**src/rtl/prog_loader.sv**
```systemverilog
// prog_loader: writes a framed byte image (N, N data bytes, checksum) into program memory and holds the CPU in reset until it passes.
// Each accepted data byte is written one cycle later. in_ready is registered and stalled bytes are dropped. LOADER_READBACK_EN adds a readback verify pass.
module prog_loader #(
    parameter int ADDR_W    = 5,
    parameter int DATA_W    = 8,
    parameter int BASE_ADDR = 0
) (
    input  logic              clk,
    input  logic              rst,
    input  logic              in_valid,
    input  logic [DATA_W-1:0] in_data,
    output logic              in_ready,
    output logic              mem_we,
    output logic [ADDR_W-1:0] mem_addr,
    output logic [DATA_W-1:0] mem_wdata,
    input  logic [DATA_W-1:0] mem_rdata,
    output logic              cpu_hold,
    output logic              done,
    output logic              err,
    output logic [1:0]        err_code
);

    localparam int DEPTH = 1 << ADDR_W;
    localparam logic [ADDR_W-1:0] BASE = ADDR_W'(BASE_ADDR);

    typedef enum logic [2:0] {
        HDR,
        DATA,
        CSUM,
`ifdef LOADER_READBACK_EN
        VERIFY,
`endif
        DONE,
        ERR
    } state_t;

    state_t            state;
    logic [DATA_W-1:0] sum;
    logic [ADDR_W:0]   count;
    logic [ADDR_W-1:0] wptr;
    logic              accept;
    logic [DATA_W-1:0] sum_next;
    logic              len_bad;

    assign accept   = in_valid && in_ready;
    assign sum_next = sum + in_data;
    // Header is widened by one bit so N == 2^ADDR_W is still representable.
    assign len_bad  = (in_data == '0) || ({1'b0, in_data} > (DATA_W+1)'(DEPTH));

`ifdef LOADER_READBACK_EN
    logic [DATA_W-1:0] dsum;
    logic [DATA_W-1:0] rsum;
    logic [DATA_W-1:0] rsum_next;
    logic [ADDR_W:0]   len;
    logic              rd_vld;

    assign rsum_next = rd_vld ? rsum + mem_rdata : rsum;
`else
    logic unused_rdata;
    assign unused_rdata = ^mem_rdata;
`endif

    always_ff @(posedge clk) begin
        if (rst) begin
            state     <= HDR;
            in_ready  <= 1'b0;
            mem_we    <= 1'b0;
            mem_addr  <= BASE;
            mem_wdata <= '0;
            cpu_hold  <= 1'b1;
            done      <= 1'b0;
            err       <= 1'b0;
            err_code  <= 2'd0;
            sum       <= '0;
            count     <= '0;
            wptr      <= BASE;
`ifdef LOADER_READBACK_EN
            dsum      <= '0;
            rsum      <= '0;
            len       <= '0;
            rd_vld    <= 1'b0;
`endif
        end else begin
            mem_we <= 1'b0;
            case (state)
                HDR: begin
                    in_ready <= 1'b1;
                    if (accept) begin
                        sum  <= in_data;
                        wptr <= BASE;
`ifdef LOADER_READBACK_EN
                        dsum <= '0;
                        len  <= in_data[ADDR_W:0];
`endif
                        if (len_bad) begin
                            state    <= ERR;
                            err      <= 1'b1;
                            err_code <= 2'd1;
                            in_ready <= 1'b0;
                        end else begin
                            count <= in_data[ADDR_W:0];
                            state <= DATA;
                        end
                    end
                end
                DATA: begin
                    if (accept) begin
                        mem_we    <= 1'b1;
                        mem_addr  <= wptr;
                        mem_wdata <= in_data;
                        wptr      <= wptr + 1'b1;
                        sum       <= sum_next;
`ifdef LOADER_READBACK_EN
                        dsum      <= dsum + in_data;
`endif
                        count     <= count - 1'b1;
                        if (count == 1) state <= CSUM;
                    end
                end
                CSUM: begin
                    if (accept) begin
                        in_ready <= 1'b0;
                        if (sum_next == '0) begin
`ifdef LOADER_READBACK_EN
                            state    <= VERIFY;
                            mem_addr <= BASE;
                            count    <= len;
                            rsum     <= '0;
                            rd_vld   <= 1'b0;
`else
                            state    <= DONE;
                            done     <= 1'b1;
                            cpu_hold <= 1'b0;
`endif
                        end else begin
                            state    <= ERR;
                            err      <= 1'b1;
                            err_code <= 2'd2;
                        end
                    end
                end
`ifdef LOADER_READBACK_EN
                // One address per cycle; read data trails its address by one cycle.
                VERIFY: begin
                    rsum <= rsum_next;
                    if (count != 0) begin
                        mem_addr <= mem_addr + 1'b1;
                        count    <= count - 1'b1;
                        rd_vld   <= 1'b1;
                    end else if (rsum_next == dsum) begin
                        state    <= DONE;
                        done     <= 1'b1;
                        cpu_hold <= 1'b0;
                    end else begin
                        state    <= ERR;
                        err      <= 1'b1;
                        err_code <= 2'd3;
                    end
                end
`endif
                DONE: in_ready <= 1'b0;
                ERR:  in_ready <= 1'b0;
                default: state <= HDR;
            endcase
        end
    end

endmodule

```
**config.mk**
```make
export PLATFORM = asap7
export DESIGN_NAME = prog_loader
export DESIGN_NICKNAME = d
export VERILOG_FILES = /design/src/rtl/prog_loader.sv
export SDC_FILE = /design/constraint.sdc
export NUM_CORES = 1
export LEC_CHECK = 0
export BUFFER_PORTS_ARGS = -buffer_cell BUFx4_ASAP7_75t_R
export CORE_ASPECT_RATIO = 1.5
export CORE_MARGIN = 2
export CORE_UTILIZATION = 55
export CORNER = BC
export DETAILED_ROUTE_END_ITERATION = 10
export HOLD_SLACK_MARGIN = 8.0
export PLACE_DENSITY = 0.77
export SYNTH_ARGS = -nofsm -noshare
export SYNTH_HDL_FRONTEND = slang
export SYNTH_SLANG_ARGS = --single-unit
```
**constraint.sdc**
```tcl
# times in ps, capacitances in fF
create_clock -name clk -period 620 [get_ports clk]
set_input_delay 124 -clock clk [delete_from_list [all_inputs] [get_ports clk]]
set_output_delay 124 -clock clk [all_outputs]
set_load 1 [all_outputs]
```
**asap7_excerpts/config.mk**
```make
# Excerpt of asap7/config.mk
# The design's config.mk overrides what is set with ?=.
export DONT_USE_CELLS          = *x1p*_ASAP7* *xp*_ASAP7*
export DONT_USE_CELLS          += SDF* ICG*
export IO_PLACER_H             ?= M4
export IO_PLACER_V             ?= M5
export MIN_ROUTING_LAYER       ?= M2
export MIN_CLK_ROUTING_LAYER   ?= M4
export MAX_ROUTING_LAYER       ?= M7
```
**asap7_excerpts/tech.lef**
```lef
# Excerpt of asap7/lef/asap7_tech_1x_201209.lef
LAYER M1
  TYPE ROUTING ;
  DIRECTION VERTICAL ;
  PITCH 0.036 ;
  WIDTH 0.018 ;
END M1
LAYER M2
  TYPE ROUTING ;
  DIRECTION HORIZONTAL ;
  WIDTH 0.018 ;
  PITCH 0.045 0.036 ;
END M2
LAYER M3
  TYPE ROUTING ;
  DIRECTION VERTICAL ;
  PITCH 0.036 ;
  WIDTH 0.018 ;
END M3
LAYER M4
  TYPE ROUTING ;
  DIRECTION HORIZONTAL ;
  PITCH 0.048 ;
  WIDTH 0.024 ;
END M4
LAYER M5
  TYPE ROUTING ;
  DIRECTION VERTICAL ;
  PITCH 0.048 ;
  WIDTH 0.024 ;
END M5
LAYER M6
  TYPE ROUTING ;
  DIRECTION HORIZONTAL ;
  PITCH 0.064 ;
  WIDTH 0.032 ;
END M6
LAYER M7
  TYPE ROUTING ;
  DIRECTION VERTICAL ;
  PITCH 0.064 ;
  WIDTH 0.032 ;
  TYPE ROUTING ;
  DIRECTION VERTICAL ;
END M7
# Excerpt of asap7/lef/asap7sc7p5t_28_R_1x_220121a.lef
SITE asap7sc7p5t
  CLASS CORE ;
  SIZE 0.054 BY 0.270 ;
END asap7sc7p5t
```
**asap7_excerpts/setRC.tcl**
```tcl
# Excerpt of asap7/setRC.tcl
# Resistance in kohm and capacitance in fF, per um of wire. Final timing uses extracted values instead.
set_layer_rc -layer M2 -resistance 4.62311E-02 -capacitance 1.84542E-01
set_layer_rc -layer M3 -resistance 3.63251E-02 -capacitance 1.53955E-01
set_layer_rc -layer M4 -resistance 2.03083E-02 -capacitance 1.89434E-01
set_layer_rc -layer M5 -resistance 1.93005E-02 -capacitance 1.71593E-01
set_layer_rc -layer M6 -resistance 1.18619E-02 -capacitance 1.76146E-01
set_layer_rc -layer M7 -resistance 1.25311E-02 -capacitance 1.47030E-01
set_wire_rc -signal -resistance 3.23151E-02 -capacitance 1.73323E-01
set_wire_rc -clock -resistance 5.13971E-02 -capacitance 1.44549E-01
```
**asap7_excerpts/cells.lib**
```liberty
/* Parts of the Liberty data used for synthesis and timing (excerpt, values as in the source).
   Cells: for some kinds of gate, the type with the most instances after synthesis. It also covers
   part of the worst setup path after layout. Some of that path's arcs have their delay table, with
   only the index points near the path's slews and loads. Of an arc's conditions, only those that
   set its delay on the path are kept. The other tables are samples, cut to their first index
   points. All files have the units and conditions of the first. Other cells, attributes and tables
   are omitted. */
/* asap7/lib/NLDM/asap7sc7p5t_AO_RVT_FF_nldm_211120.lib.gz */
library (asap7sc7p5t_AO_RVT_FF_nldm_211120) {
  delay_model : table_lookup;
  capacitive_load_unit (1,ff);
  leakage_power_unit : "1pW";
  time_unit : "1ps";
  voltage_unit : "1V";
  nom_temperature : 0;
  nom_voltage : 0.77;
  operating_conditions (PVT_0P77V_0C) {
    process : 1;
    temperature : 0;
    voltage : 0.77;
  }
  lu_table_template (delay_template_7x7_x1) {
    variable_1 : input_net_transition;
    variable_2 : total_output_net_capacitance;
  }
  cell (AO21x1_ASAP7_75t_R) {
    area : 0.08748;
    leakage_power () {
      value : 82.0151;
    }
    pin (Y) {
      direction : output;
      function : "(A1 * A2) + (B)";
      max_capacitance : 46.08;
    }
    pin (A1) {
      direction : input;
      capacitance : 0.620008;
    }
    pin (A2) {
      direction : input;
      capacitance : 0.634173;
    }
    pin (B) {
      direction : input;
      capacitance : 0.634463;
    }
  }
  cell (AOI21x1_ASAP7_75t_R) {
    area : 0.11664;
    pin (Y) {
      direction : output;
      function : "(!A1 * !B) + (!A2 * !B)";
      max_capacitance : 23.04;
      timing () {
        related_pin : "A2";
        timing_sense : negative_unate;
        timing_type : combinational;
        cell_rise (delay_template_7x7_x1) {
          index_1 ("5, 10, 20, 40");
          index_2 ("0.36, 0.72, 1.44, 2.88");
          values ( \
            "6.61904, 7.57595, 9.43794, 13.1391", \
            "7.76555, 8.77546, 10.6628, 14.3608", \
            "9.39493, 10.5845, 12.7651, 16.7629", \
            "11.7534, 13.1869, 15.8286, 20.4805" \
          );
        }
      }
    }
    pin (A1) {
      direction : input;
      capacitance : 1.23979;
    }
    pin (A2) {
      direction : input;
      capacitance : 1.08977;
    }
    pin (B) {
      direction : input;
      capacitance : 1.24162;
    }
  }
}
/* asap7/lib/NLDM/asap7sc7p5t_INVBUF_RVT_FF_nldm_220122.lib.gz */
library (asap7sc7p5t_INVBUF_RVT_FF_nldm_211120) {
  lu_table_template (delay_template_7x7_x1) {
    variable_1 : input_net_transition;
    variable_2 : total_output_net_capacitance;
  }
  cell (BUFx4_ASAP7_75t_R) {
    area : 0.10206;
    pin (Y) {
      direction : output;
      function : "A";
      max_capacitance : 184.32;
      timing () {
        related_pin : "A";
        timing_sense : positive_unate;
        timing_type : combinational;
        cell_fall (delay_template_7x7_x1) {
          index_1 ("5, 10");
          index_2 ("5.76, 11.52");
          values ( \
            "21.5124, 25.7711", \
            "23.065, 27.3391" \
          );
        }
      }
    }
    pin (A) {
      direction : input;
      capacitance : 0.581966;
    }
  }
  cell (INVx1_ASAP7_75t_R) {
    area : 0.04374;
    leakage_power () {
      value : 32.6162;
    }
    pin (Y) {
      direction : output;
      function : "!A";
      max_capacitance : 46.08;
      timing () {
        related_pin : "A";
        timing_sense : negative_unate;
        timing_type : combinational;
        cell_fall (delay_template_7x7_x1) {
          index_1 ("20, 40");
          index_2 ("0.72, 1.44");
          values ( \
            "7.4414, 10.1602", \
            "9.35102, 13.0167" \
          );
        }
      }
    }
    pin (A) {
      direction : input;
      capacitance : 0.683716;
    }
  }
}
/* asap7/lib/NLDM/asap7sc7p5t_SIMPLE_RVT_FF_nldm_211120.lib.gz */
library (asap7sc7p5t_SIMPLE_RVT_FF_nldm_250407) {
  lu_table_template (delay_template_7x7) {
    variable_1 : input_net_transition;
    variable_2 : total_output_net_capacitance;
  }
  cell (FAx1_ASAP7_75t_R) {
    area : 0.20412;
    pin (CON) {
      direction : output;
      function : "(!A * !B) + (!A * !CI) + (!B * !CI)";
      max_capacitance : 46.08;
      timing () {
        related_pin : "CI";
        timing_sense : negative_unate;
        timing_type : combinational;
        when : "(!A * B)";
        cell_rise (delay_template_7x7) {
          index_1 ("20, 40");
          index_2 ("1.44, 2.88");
          values ( \
            "21.8717, 29.5052", \
            "27.7676, 35.8551" \
          );
        }
      }
    }
    pin (SN) {
      direction : output;
      function : "(A * B * !CI) + (A * !B * CI) + (!A * B * CI) + (!A * !B * !CI)";
      max_capacitance : 46.08;
    }
    pin (A) {
      direction : input;
      capacitance : 2.04328;
    }
    pin (B) {
      direction : input;
      capacitance : 2.24198;
    }
    pin (CI) {
      direction : input;
      capacitance : 1.65129;
    }
  }
  cell (NAND2x1_ASAP7_75t_R) {
    area : 0.08748;
    cell_leakage_power : 73.0228;
    leakage_power () {
      value : 73.0228;
    }
    pin (Y) {
      direction : output;
      function : "(!A) + (!B)";
      max_capacitance : 46.08;
    }
    pin (A) {
      direction : input;
      capacitance : 1.07898;
    }
    pin (B) {
      direction : input;
      capacitance : 1.08055;
    }
  }
  cell (OR4x2_ASAP7_75t_R) {
    area : 0.11664;
    pin (Y) {
      direction : output;
      function : "(A) + (B) + (C) + (D)";
      max_capacitance : 92.16;
      timing () {
        related_pin : "C";
        timing_sense : positive_unate;
        timing_type : combinational;
        cell_fall (delay_template_7x7) {
          index_1 ("10, 20, 40");
          index_2 ("2.88, 5.76, 11.52");
          values ( \
            "35.3186, 40.5636, 49.1541", \
            "37.0467, 42.2917, 50.8846", \
            "40.4303, 45.6838, 54.2735" \
          );
        }
      }
    }
    pin (A) {
      direction : input;
      capacitance : 0.656953;
    }
    pin (B) {
      direction : input;
      capacitance : 0.61397;
    }
    pin (C) {
      direction : input;
      capacitance : 0.611683;
    }
    pin (D) {
      direction : input;
      capacitance : 0.629715;
    }
  }
  cell (XNOR2x2_ASAP7_75t_R) {
    area : 0.16038;
    pin (Y) {
      direction : output;
      function : "(A * B) + (!A * !B)";
      max_capacitance : 92.16;
      timing () {
        related_pin : "A";
        timing_sense : negative_unate;
        timing_type : combinational;
        when : "!B";
        cell_fall (delay_template_7x7) {
          index_1 ("10, 20");
          index_2 ("1.44, 2.88");
          values ( \
            "25.8455, 28.4222", \
            "28.2334, 30.7988" \
          );
        }
      }
    }
    pin (A) {
      direction : input;
      capacitance : 1.08224;
    }
    pin (B) {
      direction : input;
      capacitance : 1.01434;
    }
  }
}
/* asap7/lib/NLDM/asap7sc7p5t_SEQ_RVT_FF_nldm_220123.lib */
library (asap7sc7p5t_SEQ_RVT_FF_nldm_220123) {
  power_lut_template (passive_power_template_7x1) {
    variable_1 : input_transition_time;
  }
  cell (DFFHQNx1_ASAP7_75t_R) {
    area : 0.2916;
    leakage_power () {
      value : 150.698;
    }
    pin (QN) {
      direction : output;
      function : "IQN";
      max_capacitance : 46.08;
    }
    pin (CLK) {
      direction : input;
      capacitance : 0.52201;
      internal_power () {
        when : "(!D * !QN)";
        fall_power (passive_power_template_7x1) {
          index_1 ("5, 10");
          values ( \
            "0.729938, 0.724046" \
          );
        }
      }
    }
    pin (D) {
      direction : input;
      capacitance : 0.62135;
    }
    ff (IQN,IQNN) {
      clocked_on : "CLK";
      next_state : "!D";
    }
  }
}
```
Yosys cells after proc, flatten, opt, wreduce, memory -nomap -nowiden
Index checks and enable logic that the tools add are counted.
{"block": "totals", "ff_bits": 42, "elab_cells": 79, "input_bits": 19}
{"block": "classes", "mux": 32, "n_lt_le_gt_ge": 1, "n_addsub": 3, "eq_ne": 12, "n_reduce_logical": 17, "bitwise_logic": 2}
{"cell": "$mux 3", "count": 6}
{"cell": "$mux 6", "count": 3}
{"cell": "$logic_not 8->1", "count": 2}
{"cell": "$mux 8", "count": 2}
{"cell": "$pmux 8 s2", "count": 1}
{"cell": "$ne 2x2->1 const B", "count": 7}
{"cell": "$pmux 3 s4", "count": 1}
{"cell": "$pmux 6 s2", "count": 1}
{"cell": "$mux 5", "count": 2}
{"cell": "$pmux 5 s2", "count": 1}
{"cell": "$reduce_and 5->1", "count": 2}
{"cell": "$add 8x8->8", "count": 1}
{"cell": "$gt 8x6->1 const B", "count": 1}
{"cell": "$mux 1", "count": 8}
{"cell": "$mux 2", "count": 4}
{"cell": "$eq 3x2->1 const B", "count": 2}
{"cell": "$eq 6x1->1 const B", "count": 1}
{"cell": "$reduce_and 3->1", "count": 2}
{"cell": "$sub 6x1->6 const B", "count": 1}
{"cell": "$add 5x1->5 const B", "count": 1}
{"cell": "$pmux 2 s2", "count": 1}
{"cell": "$reduce_and 2->1", "count": 2}
{"cell": "$reduce_and 4->1", "count": 1}
{"cell": "$reduce_bool 2->1", "count": 2}
{"cell": "10 further kinds", "count": 12}

Depth between registers and ports, before layout
{"block": "depth", "word_depth": 5, "mapped_depth": 11, "ltp_nobuf": 11}

Least setup slack after synthesis
No wires, ideal clock.
{"block": "synth_timing", "kind": "input -> register", "start": "input port in_data[0]", "end": "register cpu_hold", "arrival_ps": 346.6, "path_slack_ps": 266.4, "n_path_buf": 0, "cell_stages": 11, "setup_ps": 7.0, "t_required_ps": 613.0, "cell_sequence": "INVx2 > NOR2x1 > FAx1 > INVx1 > MAJx2 > AOI21x1 > XNOR2x2 > OR4x2 > OR4x2 > OR3x2 > AO21x2"}
{"block": "synth_via", "elab_chain_len": 3}
{"item": "start: declaration", "line_no": "11", "source": "input logic [DATA_W-1:0] in_data,"}
{"item": "$add 8x8->8", "line_no": "46", "source": "assign sum_next = sum + in_data;"}
{"item": "$logic_not 8->1", "line_no": "123", "source": "if (sum_next == '0) begin"}
{"item": "$reduce_and 3->1 (no line)"}
{"item": "end signal: assignment", "line_no": "70", "source": "cpu_hold <= 1'b1;"}
{"item": "end signal: assignment", "line_no": "133", "source": "cpu_hold <= 1'b0;"}
{"item": "end: declaration", "line_no": "17", "source": "output logic cpu_hold,"}
No other way between the ends.
A chain may end at the register's enable or synchronous reset.

Worst setup path in the final report
{"block": "layout_timing", "start": "input port in_data[0]", "end": "register done"}
{"block": "layout_via", "elab_chain_len": 3}
{"item": "$add 8x8->8", "line_no": "46"}
{"item": "$logic_not 8->1", "line_no": "123"}
{"item": "$reduce_and 3->1 (no line)"}
{"item": "end signal: assignment", "line_no": "71", "source": "done <= 1'b0;"}
{"item": "end signal: assignment", "line_no": "132", "source": "done <= 1'b1;"}
{"item": "end: declaration", "line_no": "18", "source": "output logic done,"}
No other way between the ends.

Cells and area after synthesis, for the excerpt's cell types
{"lib_cell": "INVx1", "count": 43, "area_um2": 1.881}
{"lib_cell": "DFFHQNx1", "count": 42, "area_um2": 12.247}
{"lib_cell": "AO21x1", "count": 21, "area_um2": 1.837}
{"lib_cell": "NAND2x1", "count": 21, "area_um2": 1.837}
{"lib_cell": "XNOR2x2", "count": 18, "area_um2": 2.887}
{"lib_cell": "AOI21x1", "count": 9, "area_um2": 1.050}
{"lib_cell": "OR4x2", "count": 2, "area_um2": 0.233}
{"lib_cell": "FAx1", "count": 1, "area_um2": 0.204}
{"lib_cell": "other types (28)", "count": 136, "area_um2": 14.143}
{"lib_cell": "all cells", "count": 293, "area_um2": 36.319}

Slew, load and delay along the final worst setup path
With extracted wires. A load is pins plus wire; the timer also models wire resistance, so a delay can differ from the table's value at that load.
{"block": "layout_path_start", "kind": "input -> register", "port_arrival_ps": 124.0}
{"lib_cell": "BUFx4", "arc": "A -> Y", "edges": "fall -> fall", "input_wire_delay_ps": 0.1, "input_transition_ps": 0.2, "load_fF": 6.41, "cell_delay_ps": 20.0, "out_arrival_ps": 144.1}
{"lib_cell": "INVx2", "arc": "A -> Y", "edges": "fall -> rise", "input_wire_delay_ps": 1.7, "input_transition_ps": 15.3, "load_fF": 3.09, "cell_delay_ps": 10.2, "out_arrival_ps": 155.9}
{"lib_cell": "NOR2x1", "arc": "B -> Y", "edges": "rise -> fall", "input_wire_delay_ps": 0.2, "input_transition_ps": 13.0, "load_fF": 1.77, "cell_delay_ps": 10.6, "out_arrival_ps": 166.7}
{"lib_cell": "FAx1", "arc": "CI -> CON", "edges": "fall -> rise", "input_wire_delay_ps": 0.1, "input_transition_ps": 20.1, "load_fF": 1.83, "cell_delay_ps": 23.9, "out_arrival_ps": 190.7}
{"lib_cell": "INVx1", "arc": "A -> Y", "edges": "rise -> fall", "input_wire_delay_ps": 0.1, "input_transition_ps": 36.7, "load_fF": 1.21, "cell_delay_ps": 11.4, "out_arrival_ps": 202.2}
{"lib_cell": "MAJx2", "arc": "C -> Y", "edges": "fall -> fall", "input_wire_delay_ps": 0.1, "input_transition_ps": 14.2, "load_fF": 1.80, "cell_delay_ps": 22.4, "out_arrival_ps": 224.7}
{"lib_cell": "AOI21x1", "arc": "A2 -> Y", "edges": "fall -> rise", "input_wire_delay_ps": 0.2, "input_transition_ps": 9.9, "load_fF": 2.25, "cell_delay_ps": 12.6, "out_arrival_ps": 237.5}
{"lib_cell": "XNOR2x2", "arc": "A -> Y", "edges": "rise -> fall", "input_wire_delay_ps": 0.2, "input_transition_ps": 18.4, "load_fF": 0.80, "cell_delay_ps": 26.7, "out_arrival_ps": 264.4}
{"lib_cell": "OR4x2", "arc": "D -> Y", "edges": "fall -> fall", "input_wire_delay_ps": 0.1, "input_transition_ps": 6.9, "load_fF": 1.00, "cell_delay_ps": 30.9, "out_arrival_ps": 295.4}
{"lib_cell": "OR4x2", "arc": "C -> Y", "edges": "fall -> fall", "input_wire_delay_ps": 0.1, "input_transition_ps": 10.5, "load_fF": 6.32, "cell_delay_ps": 40.8, "out_arrival_ps": 336.3}
{"lib_cell": "OR3x2", "arc": "C -> Y", "edges": "fall -> fall", "input_wire_delay_ps": 1.7, "input_transition_ps": 26.7, "load_fF": 1.94, "cell_delay_ps": 29.0, "out_arrival_ps": 366.9}
{"lib_cell": "AOI21x1", "arc": "A2 -> Y", "edges": "fall -> rise", "input_wire_delay_ps": 0.2, "input_transition_ps": 11.8, "load_fF": 0.69, "cell_delay_ps": 9.0, "out_arrival_ps": 376.1}
{"block": "layout_capture", "arrival_ps": 376.1, "t_required_ps": 650.5, "path_slack_ps": 274.4}

==> impl_metrics.tcl <==
set metrics [dict create \
    synth_cells 293 \
    drt_iter0_markers 68 \
    cts-resized-gates 0 \
    numCtsBuffers 5 \
    gp_congestion 0.510 \
    die_area_sq_um 148 \
    worst_slew_pin_slew_ps 145 \
    synth_fp_nets 313 \
    fin_ws_ps 274 \
    cts_tree "done" \
    std_cell_rows 36 \
    crit_path_cell_trace "BUFx4 > INVx2 > NOR2x1 > FAx1 > INVx1 > MAJx2 > AOI21x1 > XNOR2x2 > OR4x2 > OR4x2 > OR3x2 > AOI21x1" \
    drt-wirelength-per-cell_microns 1.72 \
    leakage_nw 27.4 \
    htree_levels 2 \
    path_buf_inv 3 \
    io_pins 39 \
    clockRootBuffer "BUFx2" \
    critPathSlowestCell "OR4x2" \
    syn_avg_cell_area_sq_um 0.124 \
    path_max_fanout 7 \
    cp_data_arrival_time_ps 376 \
    routed_wl_microns 664 \
    wl_m4_microns 44 \
    critPathTopFamily "simple AND/OR/NAND/NOR gates" \
    start_util 0.572 \
    cts_hold_buffers 0 \
    required_ps 651 \
    p_per_area_mw_per_mm2 6010 \
    max_freq_mhz 2890 \
    firstDrtPassIters 6 \
    fin_worst_skew_ps 4.70 \
    status "finished, final reports clean" \
    grt_max_degree 32 \
    fin_util 0.642 \
    ir_worst_vdd_uv 1860 \
    yosysWarnings 1 \
    clock_sinks 42 \
    num-nets-final 333 \
    area_growth_pct 12.3 \
    drc 0 \
    timing.hold.ws_ps 38.0 \
    slew_viol_final 0 \
    synthTopCellsByArea "DFFHQNx1 34%, XNOR2x2 7.9%, OA211x2 6.1%, INVx1 5.2%, AO21x1 5.1%" \
    slowest_delay_ps 41 \
    cts_buffer_depth 2 \
    ys_ff_latch 42 \
    setup_violations 0 \
    synth_top_area_frac 0.337 \
    rsz0062_at_grt "false" \
    finalCritPeriodShare 0.557 \
    cp-start-kind "input pin" \
    postCtsSetupBuffers 0 \
    pre_cts_slack_ps 229 \
    async_reset_ff_frac 0 \
    multiInputGateArea_sq_um 20.7 \
    seq_area_sq_um 12.2 \
    worstSetupPathType "input pin to flop" \
    die_w_microns 10.6 \
    hpwl_microns 491 \
    yosys.area.top_type "DFFHQNx1" \
    ys.flop_type "DFFHQNx1" \
    hold_viol_final 0 \
    avgViaCountPerCell 6.53 \
    grt_pass1_wl_microns 1090 \
    core_sq_um 63.5 \
    min_period_ps 346 \
    drive_gt1_frac 0.382 \
    hold_path_class "flop to flop" \
    ys_types 36 \
    wl_m2_microns 249 \
    routed-via-count 2520 \
    clkTransAtPathRegs_ps 31 \
    tns_ps 0 \
    ant_nets 0 \
    dieHeight_microns 14.0 \
    wl_m3_microns 351 \
    syn_area_sq_um 36.3 \
    track_usage 0.0554 \
    worstSetupEndpointType "flop" \
    diodes 0 \
    ys_seq_area_frac 0.337 \
    nFillCells 369 \
    port_buffers 30 \
    grt_pass1_vias 2360 \
    cap_violations 0 \
    clk_latency_ps 43 \
    max_slew_margin 0.547 \
    grt_remaining_overflow 0 \
]
==> stage by stage <==
stage / area, sq um / power (mW) / cells
2_1_floorplan: 36.3 / 0.188 / 293
3_3_place_gp: 40.2 / 0.197 / 378
3_5_place_dp: 40.2 / 0.197 / 378
4_1_cts: 40.8 / 0.246 / 386
5_1_grt: 40.8 / 0.253 / 386
6_report: 40.8 / 0.245 / 386
==> layer usage <==
metal  vias to the layer above  track usage  part of all wire
M7                           -            0                 0
M6                           0            0                 0
M5                           0       0.0169             0.027
M4                          21       0.0132             0.066
M3                         100        0.118              0.53
M2                        1365        0.119              0.38
M1                        1034            -                 -
==> state kept, by name, indices dropped and copies added (netlist names) <==
signal and count:
err 1, state 3, mem_we 1, mem_wdata 8
in_ready 1, sum 8, done 1, count 6
cpu_hold 1, wptr 5, err_code 2, mem_addr 5
==> cell usage after synthesis (9+ instances only) <==
library cell	number
AND2x2	11
AND3x1	14
AO21x1	21
AOI21x1	9
BUFx2	16
DFFHQNx1	42
INVx1	43
NAND2x1	21
OA211x2	19
OA21x2	17
OR3x1	10
XNOR2x2	18
==> power by group <==
| part | switching, mW | internal (mW) | total, mW |
|---|---|---|---|
| Clock | 0.0378 | 0.0144 | 0.0521 |
| Combinational | 0.0329 | 0.0410 | 0.0739 |
| Sequential | 0.00787 | 0.111 | 0.119 |
==> cell type report <==
type,count,area share
sequential,42,0.300
multi-input combinational,189,0.509
clock buffer,5,0.00894
inverter,45,0.0493
clock inverter,3,0.00608
tap,72,0.0515
timing repair buffer,30,0.0751
==> cells in the final DEF (no fill, tap or decap), types with 2 or more instances in the layout <==
cell type	n
OR2x2	2
INVx3	3
AO221x1	8
XNOR2x2	18
NAND2x1	21
AO22x1	2
BUFx4	30
OR3x1	10
XNOR2x1	3
DFFHQNx1	42
AND4x1	4
OR4x2	2
OA21x2	17
AND3x1	14
AOI21x1	9
OR4x1	4
NOR2x1	8
BUFx2	5
AO21x1	21
INVx1	43
OA211x2	19
AND2x2	11
MAJx2	4
==> worst paths after layout <==
kind	from	end	slack [ps]	cells after the start
setup / recovery	in_data[0]	done	274	12
hold / removal	done	done	38	1
setup reg to reg	sum[0]	done	326	10
hold reg to reg	done	done	38	1
==> cells by family (layout without fill, tap and decap cells) <==
group / after synthesis / in the layout / synth area share
buffers and inverters: 62 / 83 / 0.0915
and+or+nand+nor: 79 / 79 / 0.197
AOI/OAI and AO/OA: 83 / 83 / 0.256
adders and majority gates: 5 / 5 / 0.0201
xor gates and xnor gates: 22 / 22 / 0.0984
DFF: 42 / 42 / 0.337
(Power assumes the default switching activity.)
